===== config.mk =====
export PLATFORM = ihp-sg13g2
export DESIGN_NAME = rv_pipe_hazard_ctrl
export DESIGN_NICKNAME = d
export VERILOG_FILES = /design/src/rtl/rv_pipe_pkg.sv /design/src/rtl/rv_fwd_sel.sv /design/src/rtl/rv_pipe_hazard_ctrl.sv
export SDC_FILE = /design/constraint.sdc
export NUM_CORES = 1
export LEC_CHECK = 0
export ABC_CLOCK_PERIOD_IN_PS = 1100
export BUFFER_PORTS_ARGS = -buffer_cell sg13g2_buf_1
export CAP_MARGIN = 5
export CORE_MARGIN = 20
export CORE_UTILIZATION = 38
export DETAILED_ROUTE_END_ITERATION = 6
export PLACE_DENSITY = 0.8
export SLEW_MARGIN = 20
export SYNTH_ARGS = -nofsm -noshare
export SYNTH_HDL_FRONTEND = slang
export SYNTH_HIERARCHICAL = 1
export SYNTH_SLANG_ARGS = --single-unit

===== constraint.sdc =====
create_clock -name clk -period 1.1 [get_ports clk]
set_clock_uncertainty 0.15 [all_clocks]
set_input_delay 0.22 -clock clk [delete_from_list [all_inputs] [get_ports clk]]
set_output_delay 0.22 -clock clk [all_outputs]
set_load 0.02 [all_outputs]

===== src/rtl/rv_pipe_pkg.sv =====
// rtl/rv_pipe_pkg.sv - shared encodings for the RV32 pipeline hazard/forwarding controller
package rv_pipe_pkg;

  localparam logic [1:0] FWD_REG = 2'b00;
  localparam logic [1:0] FWD_MEM = 2'b01;
  localparam logic [1:0] FWD_WB  = 2'b10;

  // Sequencing counter width; covers MC_LAT up to 32 and LOAD_LAT up to 7.
  localparam int SEQ_W = 5;

  typedef enum logic [1:0] {
    ST_RUN      = 2'd0,
    ST_LD_STALL = 2'd1,
    ST_MC_BUSY  = 2'd2
  } haz_state_e;

endpackage


===== src/rtl/rv_fwd_sel.sv =====
// rtl/rv_fwd_sel.sv - ALU operand forward select for one EX source register
module rv_fwd_sel
  import rv_pipe_pkg::*;
#(
  parameter int RA_W = 5
) (
  input  logic [RA_W-1:0] rs,
  input  logic [RA_W-1:0] mem_rd,
  input  logic            mem_RegWEn,
  input  logic            mem_is_load,
  input  logic [RA_W-1:0] wb_rd,
  input  logic            wb_RegWEn,
  output logic [1:0]      sel
);

  // x0 is never forwarded; the younger MEM result shadows WB on equal rd.
  always_comb begin
    sel = FWD_REG;
    if (rs != '0) begin
      if (mem_RegWEn && !mem_is_load && (mem_rd == rs)) begin
        sel = FWD_MEM;
      end else if (wb_RegWEn && (wb_rd == rs)) begin
        sel = FWD_WB;
      end
    end
  end

endmodule


===== src/rtl/rv_pipe_hazard_ctrl.sv =====
// rtl/rv_pipe_hazard_ctrl.sv - load-use / multi-cycle / branch hazard sequencing and forwarding
// Optional perf counters enabled by defining HAZ_PERF_CNT_EN.
module rv_pipe_hazard_ctrl
  import rv_pipe_pkg::*;
#(
  parameter int RA_W     = 5,
  parameter int LOAD_LAT = 1,
  parameter int MC_LAT   = 4,
  parameter int CNT_W    = 16
) (
  input  logic             clk,
  input  logic             rst_n,
  input  logic             id_valid,
  input  logic [RA_W-1:0]  id_rs1,
  input  logic [RA_W-1:0]  id_rs2,
  input  logic             id_use_rs1,
  input  logic             id_use_rs2,
  input  logic             ex_valid,
  input  logic [RA_W-1:0]  ex_rs1,
  input  logic [RA_W-1:0]  ex_rs2,
  input  logic [RA_W-1:0]  ex_rd,
  input  logic             ex_RegWEn,
  input  logic             ex_is_load,
  input  logic             ex_is_mc,
  input  logic             ex_br_taken,
  input  logic [RA_W-1:0]  mem_rd,
  input  logic             mem_RegWEn,
  input  logic             mem_is_load,
  input  logic [RA_W-1:0]  wb_rd,
  input  logic             wb_RegWEn,
  output logic             pc_write,
  output logic             if_id_stall,
  output logic             if_id_flush,
  output logic             id_ex_flush,
  output logic             ex_hold,
  output logic             mc_last,
  output logic [1:0]       ForwardASel,
  output logic [1:0]       ForwardBSel,
  output logic [CNT_W-1:0] stall_cycles,
  output logic [CNT_W-1:0] flush_count
);

  localparam logic [SEQ_W-1:0] CNT_ONE = SEQ_W'(1);

  haz_state_e       state;
  logic [SEQ_W-1:0] cnt;
  logic             lu_hit;
  logic             mc_start;
  logic             br_flush;
  logic [1:0]       fwd_a;
  logic [1:0]       fwd_b;

  rv_fwd_sel #(.RA_W(RA_W)) u_fwd_a (
    .rs(ex_rs1), .mem_rd(mem_rd), .mem_RegWEn(mem_RegWEn), .mem_is_load(mem_is_load),
    .wb_rd(wb_rd), .wb_RegWEn(wb_RegWEn), .sel(fwd_a)
  );

  rv_fwd_sel #(.RA_W(RA_W)) u_fwd_b (
    .rs(ex_rs2), .mem_rd(mem_rd), .mem_RegWEn(mem_RegWEn), .mem_is_load(mem_is_load),
    .wb_rd(wb_rd), .wb_RegWEn(wb_RegWEn), .sel(fwd_b)
  );

  always_comb begin
    lu_hit = id_valid && ex_valid && ex_RegWEn && ex_is_load && (ex_rd != '0) &&
             ((id_use_rs1 && (id_rs1 == ex_rd)) || (id_use_rs2 && (id_rs2 == ex_rd)));
    mc_start = ex_valid && ex_is_mc;
    // A multi-cycle op never coexists with a taken branch; if it does, the op wins.
    br_flush = ex_valid && ex_br_taken && !mc_start;
  end

  always_comb begin
    pc_write    = 1'b0;
    if_id_stall = 1'b0;
    if_id_flush = 1'b0;
    id_ex_flush = 1'b0;
    ex_hold     = 1'b0;
    mc_last     = 1'b0;
    ForwardASel = FWD_REG;
    ForwardBSel = FWD_REG;
    if (rst_n) begin
      ForwardASel = fwd_a;
      ForwardBSel = fwd_b;
      case (state)
        ST_RUN: begin
          if (mc_start) begin
            if_id_stall = 1'b1;
            ex_hold     = 1'b1;
          end else if (br_flush) begin
            pc_write    = 1'b1;
            if_id_flush = 1'b1;
            id_ex_flush = 1'b1;
          end else if (lu_hit) begin
            if_id_stall = 1'b1;
            id_ex_flush = 1'b1;
          end else begin
            pc_write = 1'b1;
          end
        end
        ST_LD_STALL: begin
          if_id_stall = 1'b1;
          id_ex_flush = 1'b1;
        end
        ST_MC_BUSY: begin
          if_id_stall = 1'b1;
          mc_last     = (cnt == CNT_ONE);
          ex_hold     = (cnt != CNT_ONE);
        end
        default: begin
          pc_write = 1'b0;
        end
      endcase
    end
  end

  always_ff @(posedge clk) begin
    if (!rst_n) begin
      state <= ST_RUN;
      cnt   <= '0;
    end else begin
      case (state)
        ST_RUN: begin
          if (mc_start) begin
            state <= ST_MC_BUSY;
            cnt   <= SEQ_W'(MC_LAT - 1);
          end else if (!br_flush && lu_hit && (LOAD_LAT > 1)) begin
            state <= ST_LD_STALL;
            cnt   <= SEQ_W'(LOAD_LAT - 1);
          end
        end
        ST_LD_STALL, ST_MC_BUSY: begin
          if (cnt == CNT_ONE) begin
            state <= ST_RUN;
            cnt   <= '0;
          end else begin
            cnt <= cnt - CNT_ONE;
          end
        end
        default: begin
          state <= ST_RUN;
          cnt   <= '0;
        end
      endcase
    end
  end

  assert property (@(posedge clk) disable iff (!rst_n) !(ex_valid && ex_is_mc && ex_br_taken));

`ifdef HAZ_PERF_CNT_EN
  logic [CNT_W-1:0] stall_q;
  logic [CNT_W-1:0] flush_q;

  always_ff @(posedge clk) begin
    if (!rst_n) begin
      stall_q <= '0;
      flush_q <= '0;
    end else begin
      if (!pc_write && (stall_q != '1)) stall_q <= stall_q + CNT_W'(1);
      if ((state == ST_RUN) && br_flush && (flush_q != '1)) flush_q <= flush_q + CNT_W'(1);
    end
  end

  assign stall_cycles = stall_q;
  assign flush_count  = flush_q;
`else
  assign stall_cycles = '0;
  assign flush_count  = '0;
`endif

endmodule


==> results.md, run 1 <==
STA:
- Setup repair after global routing could not meet its margin everywhere.
- The maximum clock frequency is 688 MHz.
- The final critical path time including I/O delays and setup is between 1 and 1.5 ns.
- Summed over all failing endpoints, the final setup total negative slack is -2.29 ns.
- The final worst slack is -0.354 ns.
- Dividing the final minimum period by the clock period gives 132%.
- The hold violation count in the final report is 0.
- Setup violations remaining at the end of the flow were counted as 11.
- The max-slew violation count was 0.
- In this run the tightest slew margin relative to its limit is 92.5%.
- The max-fanout violation count is 0.
- The measured slew at the worst slew-check pin is ~0.19 ns.

Setup path:
- STA classifies the critical path endpoint as a primary output.
- For the worst setup path, the data required time is 0.73 ns.
- STA puts the critical path data arrival time at 1.08 ns.
- In this run the worst path has a maximum fanout of 3.
- The type of the worst setup path is input port to primary output.
- The startpoint kind of the worst setup timing path is an input port.

Placement:
- Detailed placement ended at an HPWL of 4420 um.
- At the end of routability-driven placement, the weighted congestion stood at 0.585.
- During placement, the flow inserted port buffers numbering 57.

Detailed routing:
- The number of vias in the routed layout is 1,192.
- The average via count per standard cell is roughly 5.0.
- After detailed routing, the number of remaining DRC violations is 0.
- The routed design has 6480 um of wire.
- The first TritonRoute pass finished after 4 iterations.
- The remaining antenna violation count after routing is 0.
- The initial DRC count is between 60 and 70.
- After detailed routing, the average wire length per cell comes to 27.0 um.

GRT:
- The maximum number of pins on one net before global-route repair is 9.
- The initial antenna violation count is 0.
- The first-pass GRT wire length is 8110 um.
- For this run, the total global-route usage over all layers was measured as between 6 and 7%.
- For this run the aggregate overflow at the end of global routing stands at 0.
- The via count of the first global-routing pass is 1,117.

CTS:
- The clock reaches the later pin of the worst-skew pair after 0.14 ns.
- In this run the clock root is driven by a buf_2.
- The maximum buffer depth of the clock tree is 2.
- TritonCTS built the clock tree.
- The number of H-tree levels is 1.
- The number of CTS-inserted buffers is 3.
- Counting every sink on the clock net gives 6.
- The clock input transition at the sequential cells of the worst setup and hold paths is 0.04 ns.

Run status:
- The final reports fail on negative setup slack.
- The flow ran to the end, but the final reports show violations.

Synthesis:
- The total of flip-flops plus latches after synthesis is 6.
- Counting distinct cell types in the post-synthesis netlist gives 26.
- Multiplexer cells account for 0% of the synthesized area.
- After synthesis, the largest family of logic cells by area is simple AND/OR/NAND/NOR gates.
- The number of warnings issued by yosys is 5.
- Sequential cells were found to cover 17.5% of the synthesized design area.
- Synthesis produced 140 cells.
- Summing the areas of all and, or, nand and nor instances in the mapped netlist gives 30.5% of the synthesized area.
- The summed instance area of the synthesized netlist is 1680 um^2.
- The xor and xnor area share after synthesis is 26.8%.
- In this run the mean area of a mapped cell was roughly 12 um^2.
- Summing the areas of all compound-gate instances in the mapped netlist gives 8.74% of the synthesized area.

Cells and area:
- The post-synthesis to final-layout area growth is 90.1%.
- Measured on the finished design, the core utilization comes to around four fifths.
- The proportion of layout cells with a drive suffix above 1 is about 28%.
- At the end of the flow, the number of nets in the layout was 290.
- The number of inserted diodes is 0.
- The number of filler cells placed in the layout is 159.

Pwr:
- Power spread over the standard cell area amounts to roughly 270 nW/um^2.
- VDD sags by at most 1770 uV.
- The static leakage is 87.8 nW.

Die:
- The die covers between 10,000 and 15,000 um^2.
- The initialized floorplan defines 16 standard-cell rows.
- For this configuration, the core starts out at a cell density of 41.9%.
- The placeable core region is 4010 um^2.
- During I/O placement, the number of pins put on the boundary was 90.
- The overall die width is around 110 um.
- The height of the die is 106 um.
- The number of tap cells inserted is 0.

Job:
- Max-cap violations in this run came to 0.

Hold path:
- The class of the most critical hold timing path is input port to flip-flop.
metrics by stage:
stage          setup slack, ns  instances  hold WS (ns)  power [mW]  area, um^2
2_1_floorplan          -0.0914        176         0.140       0.515        1960
3_3_place_gp            -0.326        229         0.176       0.600        2350
3_5_place_dp            -0.371        229         0.191       0.607        2350
4_1_cts                 -0.304        234         0.157       0.798        2900
5_1_grt                 -0.399        240         0.175       0.914        3190
6_report                -0.354        240         0.161       0.873        3190
path summary, 6_finish.rpt:
kind         startpoint          end  slack (ns)  depth (start not counted)
max            ex_rd[0]  id_ex_flush       -0.35                          7
min               rst_n       cnt[1]        0.16                          3
max reg2reg    state[1]       cnt[2]       -0.02                          8
min reg2reg      cnt[0]       cnt[0]        0.21                          2
flip-flops by register name, indices dropped and copies added (netlist names):
| name | count |
|---|---|
| cnt | 5 |
| state | 1 |
critical path: stages:
cell     delay (ns)
buf_2          0.08
xor2_1         0.11
nor4_2         0.15
a22oi_1        0.15
o21ai_1        0.14
nor2b_2        0.15
buf_8          0.09
cells in the final DEF (no fill, tap or decap):
cell / count
nor3_2: 1
nand3b_1: 1
nand4_1: 4
buf_1: 53
nand2b_2: 1
nand2_2: 1
nor2_1: 6
a21oi_2: 1
a21oi_1: 2
o21ai_1: 5
buf_16: 8
buf_2: 12
buf_8: 24
a21o_1: 2
inv_1: 4
dfrbpq_2: 3
xnor2_1: 20
and2_1: 3
a22oi_1: 4
nand2_1: 3
nand2b_1: 3
nor2b_1: 3
dfrbpq_1: 3
nor2b_2: 2
nor4_1: 3
or2_1: 1
and4_1: 1
nor3_1: 2
and2_2: 5
tiehi: 6
or4_1: 1
nor2_2: 3
tielo: 32
nor4_2: 6
xor2_1: 11
power by group:
| group | switching [mW] | internal (mW) |
|---|---|---|
| combinational | 0.200 | 0.241 |
| clock | 0.0508 | 0.0536 |
| sequential | 0.00914 | 0.318 |
Yosys cell counts:
master	instances	area share, %
inv_1	4	1.3
nand2_1	4	1.7
xnor2_1	20	17
o21ai_1	5	2.7
nor4_2	4	5.2
tiehi	1	0.43
dfrbpq_1	6	17
nand2b_1	4	2.2
or2_1	1	0.54
nor2_1	9	3.9
nand3b_1	1	0.76
or4_1	1	0.86
a22oi_1	4	2.6
xor2_1	11	9.5
buf_2	1	0.54
and4_1	1	0.86
nor4_1	5	3.2
a21oi_1	2	1.1
buf_1	32	14
and2_1	8	4.3
nand4_1	4	2.6
nor2b_1	5	2.7
a21oi_2	1	0.86
tielo	1	0.43
nor3_1	3	1.6
a21o_1	2	1.5
routing by layer:
metal   routed length [um]  vias up  track usage [%]
Metal1                   -      605                -
Metal2                3690      536             19.0
Metal3                2490       51             9.41
Metal4                 304        0                0
Metal5                   0        -                0
final cells by class:
| cell class | count | area (um^2) | area share [%] |
|---|---|---|---|
| Timing Repair Buffer | 94 | 1400 | 43.7 |
| Multi-Input combinational cell | 95 | 1170 | 36.8 |
| Sequential cell | 6 | 299 | 9.38 |
| Tie cell | 38 | 276 | 8.64 |
| Clock buffer | 3 | 27.2 | 0.852 |
| Inverter | 4 | 21.8 | 0.682 |
repair_timing:
item	CTS	global route
hold buffers	0	0
pin swaps	24	26
resized for setup	63	26
cloned	0	0
setup endpoints to repair	10	14
setup buffers	2	6
cell families after synthesis:
logic type / Yosys count
other cells: 2
simple gates: 50
buf+inv: 37
flops: 6
xor+xnor: 31
compound gates: 14
Power figures use the tool's default switching activity.
==> inputs of run 2 (changes only) <==
--- a/config.mk
+++ b/config.mk
@@ -11,7 +11,7 @@
 export CORE_MARGIN = 20
 export CORE_UTILIZATION = 38
 export DETAILED_ROUTE_END_ITERATION = 6
-export PLACE_DENSITY = 0.8
+export PLACE_DENSITY = 0.79
 export SLEW_MARGIN = 20
 export SYNTH_ARGS = -nofsm -noshare
 export SYNTH_HDL_FRONTEND = slang
==> results.md, run 2 (synthesis gave the netlist of run 1 again) <==
Setup path:
- The endpoint class of the critical path is a primary output (unchanged).
- The type of the worst setup path was input port to primary output (unchanged).
- The critical register-to-register path startpoint is state[1] (unchanged).
- The required time of the worst setup path is 0.73 ns (about the same).
- The arrival time at the worst endpoint is 1.06 ns (was 1.08 ns).
- The worst reg2reg path depth is 8 (unchanged).
- The startpoint kind of the worst setup timing path is an input port (unchanged).
- The largest fanout of any net on the critical path is 3 (unchanged).
- The endpoint of the worst-slack reg-to-reg timing path is cnt[4] (was cnt[2]).
- The worst reg-to-reg setup slack is -0.04 ns (was -0.02 ns).

Detailed routing:
- The final wirelength is 6320 um (was 6480 um).
- The initial DRC count is 91 (was 64).
- The number of vias in the routed layout is 1,202 (was 1,192).
- The number of detailed-routing iterations run before antenna repair is 4 (unchanged).
- The remaining routing DRC violations is 0 (unchanged).
- The average via count per standard cell came to 5.03 (was 4.97).
- The routed wirelength normalized by instance count is 26.5 um (was 27.0 um).
- The remaining antenna violation count after routing is 0 (unchanged).

CTS:
- The number of CTS-inserted buffers is 3 (unchanged).
- The number of buffers added to fix hold violations after cts is 0 (unchanged).
- The clock latency at the later pin of the worst-skew pair is 0.15 ns (was 0.14 ns).
- The root buffer cell is buf_2 (unchanged).
- The clock input transition at the sequential cells of the worst setup and hold paths is 0.03 ns (was 0.04 ns).
- The maximum buffer depth of the clock tree is 2 (unchanged).
- The clock tree from TritonCTS was built (unchanged).
- The clock sink total is 6 (unchanged).
- The number of H-tree levels was 1 (unchanged).

Die:
- The top-level I/O count is 90 (unchanged).
- The floorplan die area came to 11,300 um^2 (unchanged).
- The initial core utilization is 41.9% (unchanged).
- The number of tap cells inserted is 0 (unchanged).
- The placeable core region is 4010 um^2 (unchanged).
- The overall die width is 106 um (unchanged).
- The height of the die was 106 um (unchanged).
- The standard-cell row count was 16 (unchanged).

STA:
- The setup TNS after final layout is -2.44 ns (was -2.29 ns).
- The final count of negative-setup-slack endpoints is 12 (was 11).
- Setup repair after global routing missed its margin: yes (unchanged).
- The final critical path time including I/O delays and setup came to 1.43 ns (was 1.45 ns).
- The maximum clock frequency was 698 MHz (was 688 MHz).
- The hold violation count in the final report was 0 (unchanged).
- The final worst slack is -0.332 ns (was -0.354 ns).
- The measured slew at the worst slew-check pin is 0.210 ns (was 0.189 ns).
- The max-slew violation count is 0 (unchanged).
- The worst slew margin relative to its limit came to 91.6% (was 92.5%).
- The fraction of the cycle the final worst path needs was 130% (was 132%).
- The max-fanout violation count is 0 (unchanged).

Hold path:
- The instance count along the most critical hold path is 3 (unchanged).
- The class of the most critical hold timing path is input port to flip-flop (unchanged).
- The origin of the worst min-delay path is rst_n (unchanged).
- The endpoint of the worst hold path is cnt[1] (unchanged).

Pwr:
- The maximum vdd ir drop is 2560 uV (was 1770 uV).
- The static leakage is 92.2 nW (was 87.8 nW).
- The power density relative to cell area was 273 nW/um^2 (about the same).
- The total power after layout is 839 uW (was 873 uW).

GRT:
- The overall global routing resource usage came to 6.74% (was 6.79%).
- The initial antenna violation count came to 0 (unchanged).
- The overflow left after global routing was 0 (unchanged).
- The first-pass GRT wire length is 8040 um (was 8110 um).
- The via count of the first global-routing pass was 1,139 (was 1,117).
- The maximum number of pins on one net before global-route repair is 8 (was 9).

Cells and area:
- Biggest registers after layout: cnt: 5 flops, state: 1 flops (unchanged).
- The post-layout instance area is 3070 um^2 (was 3190 um^2).
- Most used cells in the layout excluding fill and tap cells: buf_1, tielo, buf_8, xnor2_1, xor2_1 (was buf_1, tielo, buf_8, xnor2_1, buf_2).
- The number of flip-flops under the largest register name was 5 (unchanged).
- The proportion of layout cells with a drive suffix above 1 is 26.8% (was 27.9%).
- The number of inserted diodes is 0 (unchanged).
- The post-synthesis to final-layout area growth was 82.8% (was 90.1%).
- The register containing the most flip-flops in the final layout is cnt (unchanged).
- The number of filler cells placed in the layout came to 162 (was 159).
- The number of nets in the final layout was 289 (was 290).
- The most frequent standard cell in the layout excluding fill and tap cells is buf_1 (unchanged).

Job:
- The number of max-cap violations is 0 (unchanged).

Run status:
- Run status: finished with violations (unchanged).
- Violations in the final reports: negative setup slack (unchanged).

Placement:
- The number of buffers added on ports is 57 (unchanged).
- The final RePlAce weighted congestion is 0.584 (was 0.585).
- The estimated wirelength of the detail-placed design is 4500 um (was 4420 um).
- The minimum setup slack after placement is -0.388 ns (was -0.371 ns).
- The placed cell area came to 2340 um^2 (was 2350 um^2).
## run 2: what timing repair did
item | in CTS | in global routing
setup endpoints to repair | 10 | 12
setup buffers | 3 | 4
gates resized for setup | 64 | 17
gates cloned | 0 | 0
hold endpoints to repair | 0 | 0
pin swaps | 31 | 18
## run 2: layer usage
metal,wire (um),GRT usage [%],vias up
Metal4,88,0,0
Metal5,0,0,-
Metal2,3550,17.6,571
Metal1,-,-,605
Metal3,2690,10.3,26
## run 2: layout make-up
| type | instances | area, um^2 | share of cell area, % |
|---|---|---|---|
| multi-input cells | 95 | 1210 | 39.3 |
| repair buffers | 93 | 1240 | 40.5 |
| flip-flops and latches | 6 | 298 | 9.69 |
| tie cells | 38 | 276 | 8.98 |
| clock buffers | 3 | 27.2 | 0.886 |
| inverters | 4 | 21.8 | 0.709 |
## run 2: worst max-delay path by stage
stage | start | end | slack (ns) | cells past startpoint
2_1_floorplan | ex_rd[2] | id_ex_flush | -0.09 | 5
3_5_place_dp | ex_rs2[1] | ForwardBSel[0] | -0.39 | 7
6_report | ex_rd[1] | if_id_stall | -0.33 | 8
3_3_place_gp | ex_rs1[0] | ForwardASel[0] | -0.32 | 7
4_1_cts | ex_rs2[0] | ForwardBSel[0] | -0.30 | 7
5_1_grt | ex_rd[4] | id_ex_flush | -0.40 | 7
## run 2: power by group
part	switching, mW	internal [mW]
registers	0.00807	0.317
clock network	0.0474	0.0535
logic	0.200	0.214
## run 2: stage by stage
stage	util [%]	instances	hold slack [ns]
6_report	76.7	239	0.179
5_1_grt	76.7	239	0.182
4_1_cts	72.0	235	0.171
3_5_place_dp	58.5	229	0.179
3_3_place_gp	58.5	229	0.163
2_1_floorplan	-	176	0.140
## run 2: critical path, stage by stage
cell      delay (ns)
buf_16          0.06
buf_1           0.07
or4_1           0.20
o21ai_1         0.14
nand2b_2        0.14
o21ai_1         0.07
and2_2          0.09
buf_8           0.08
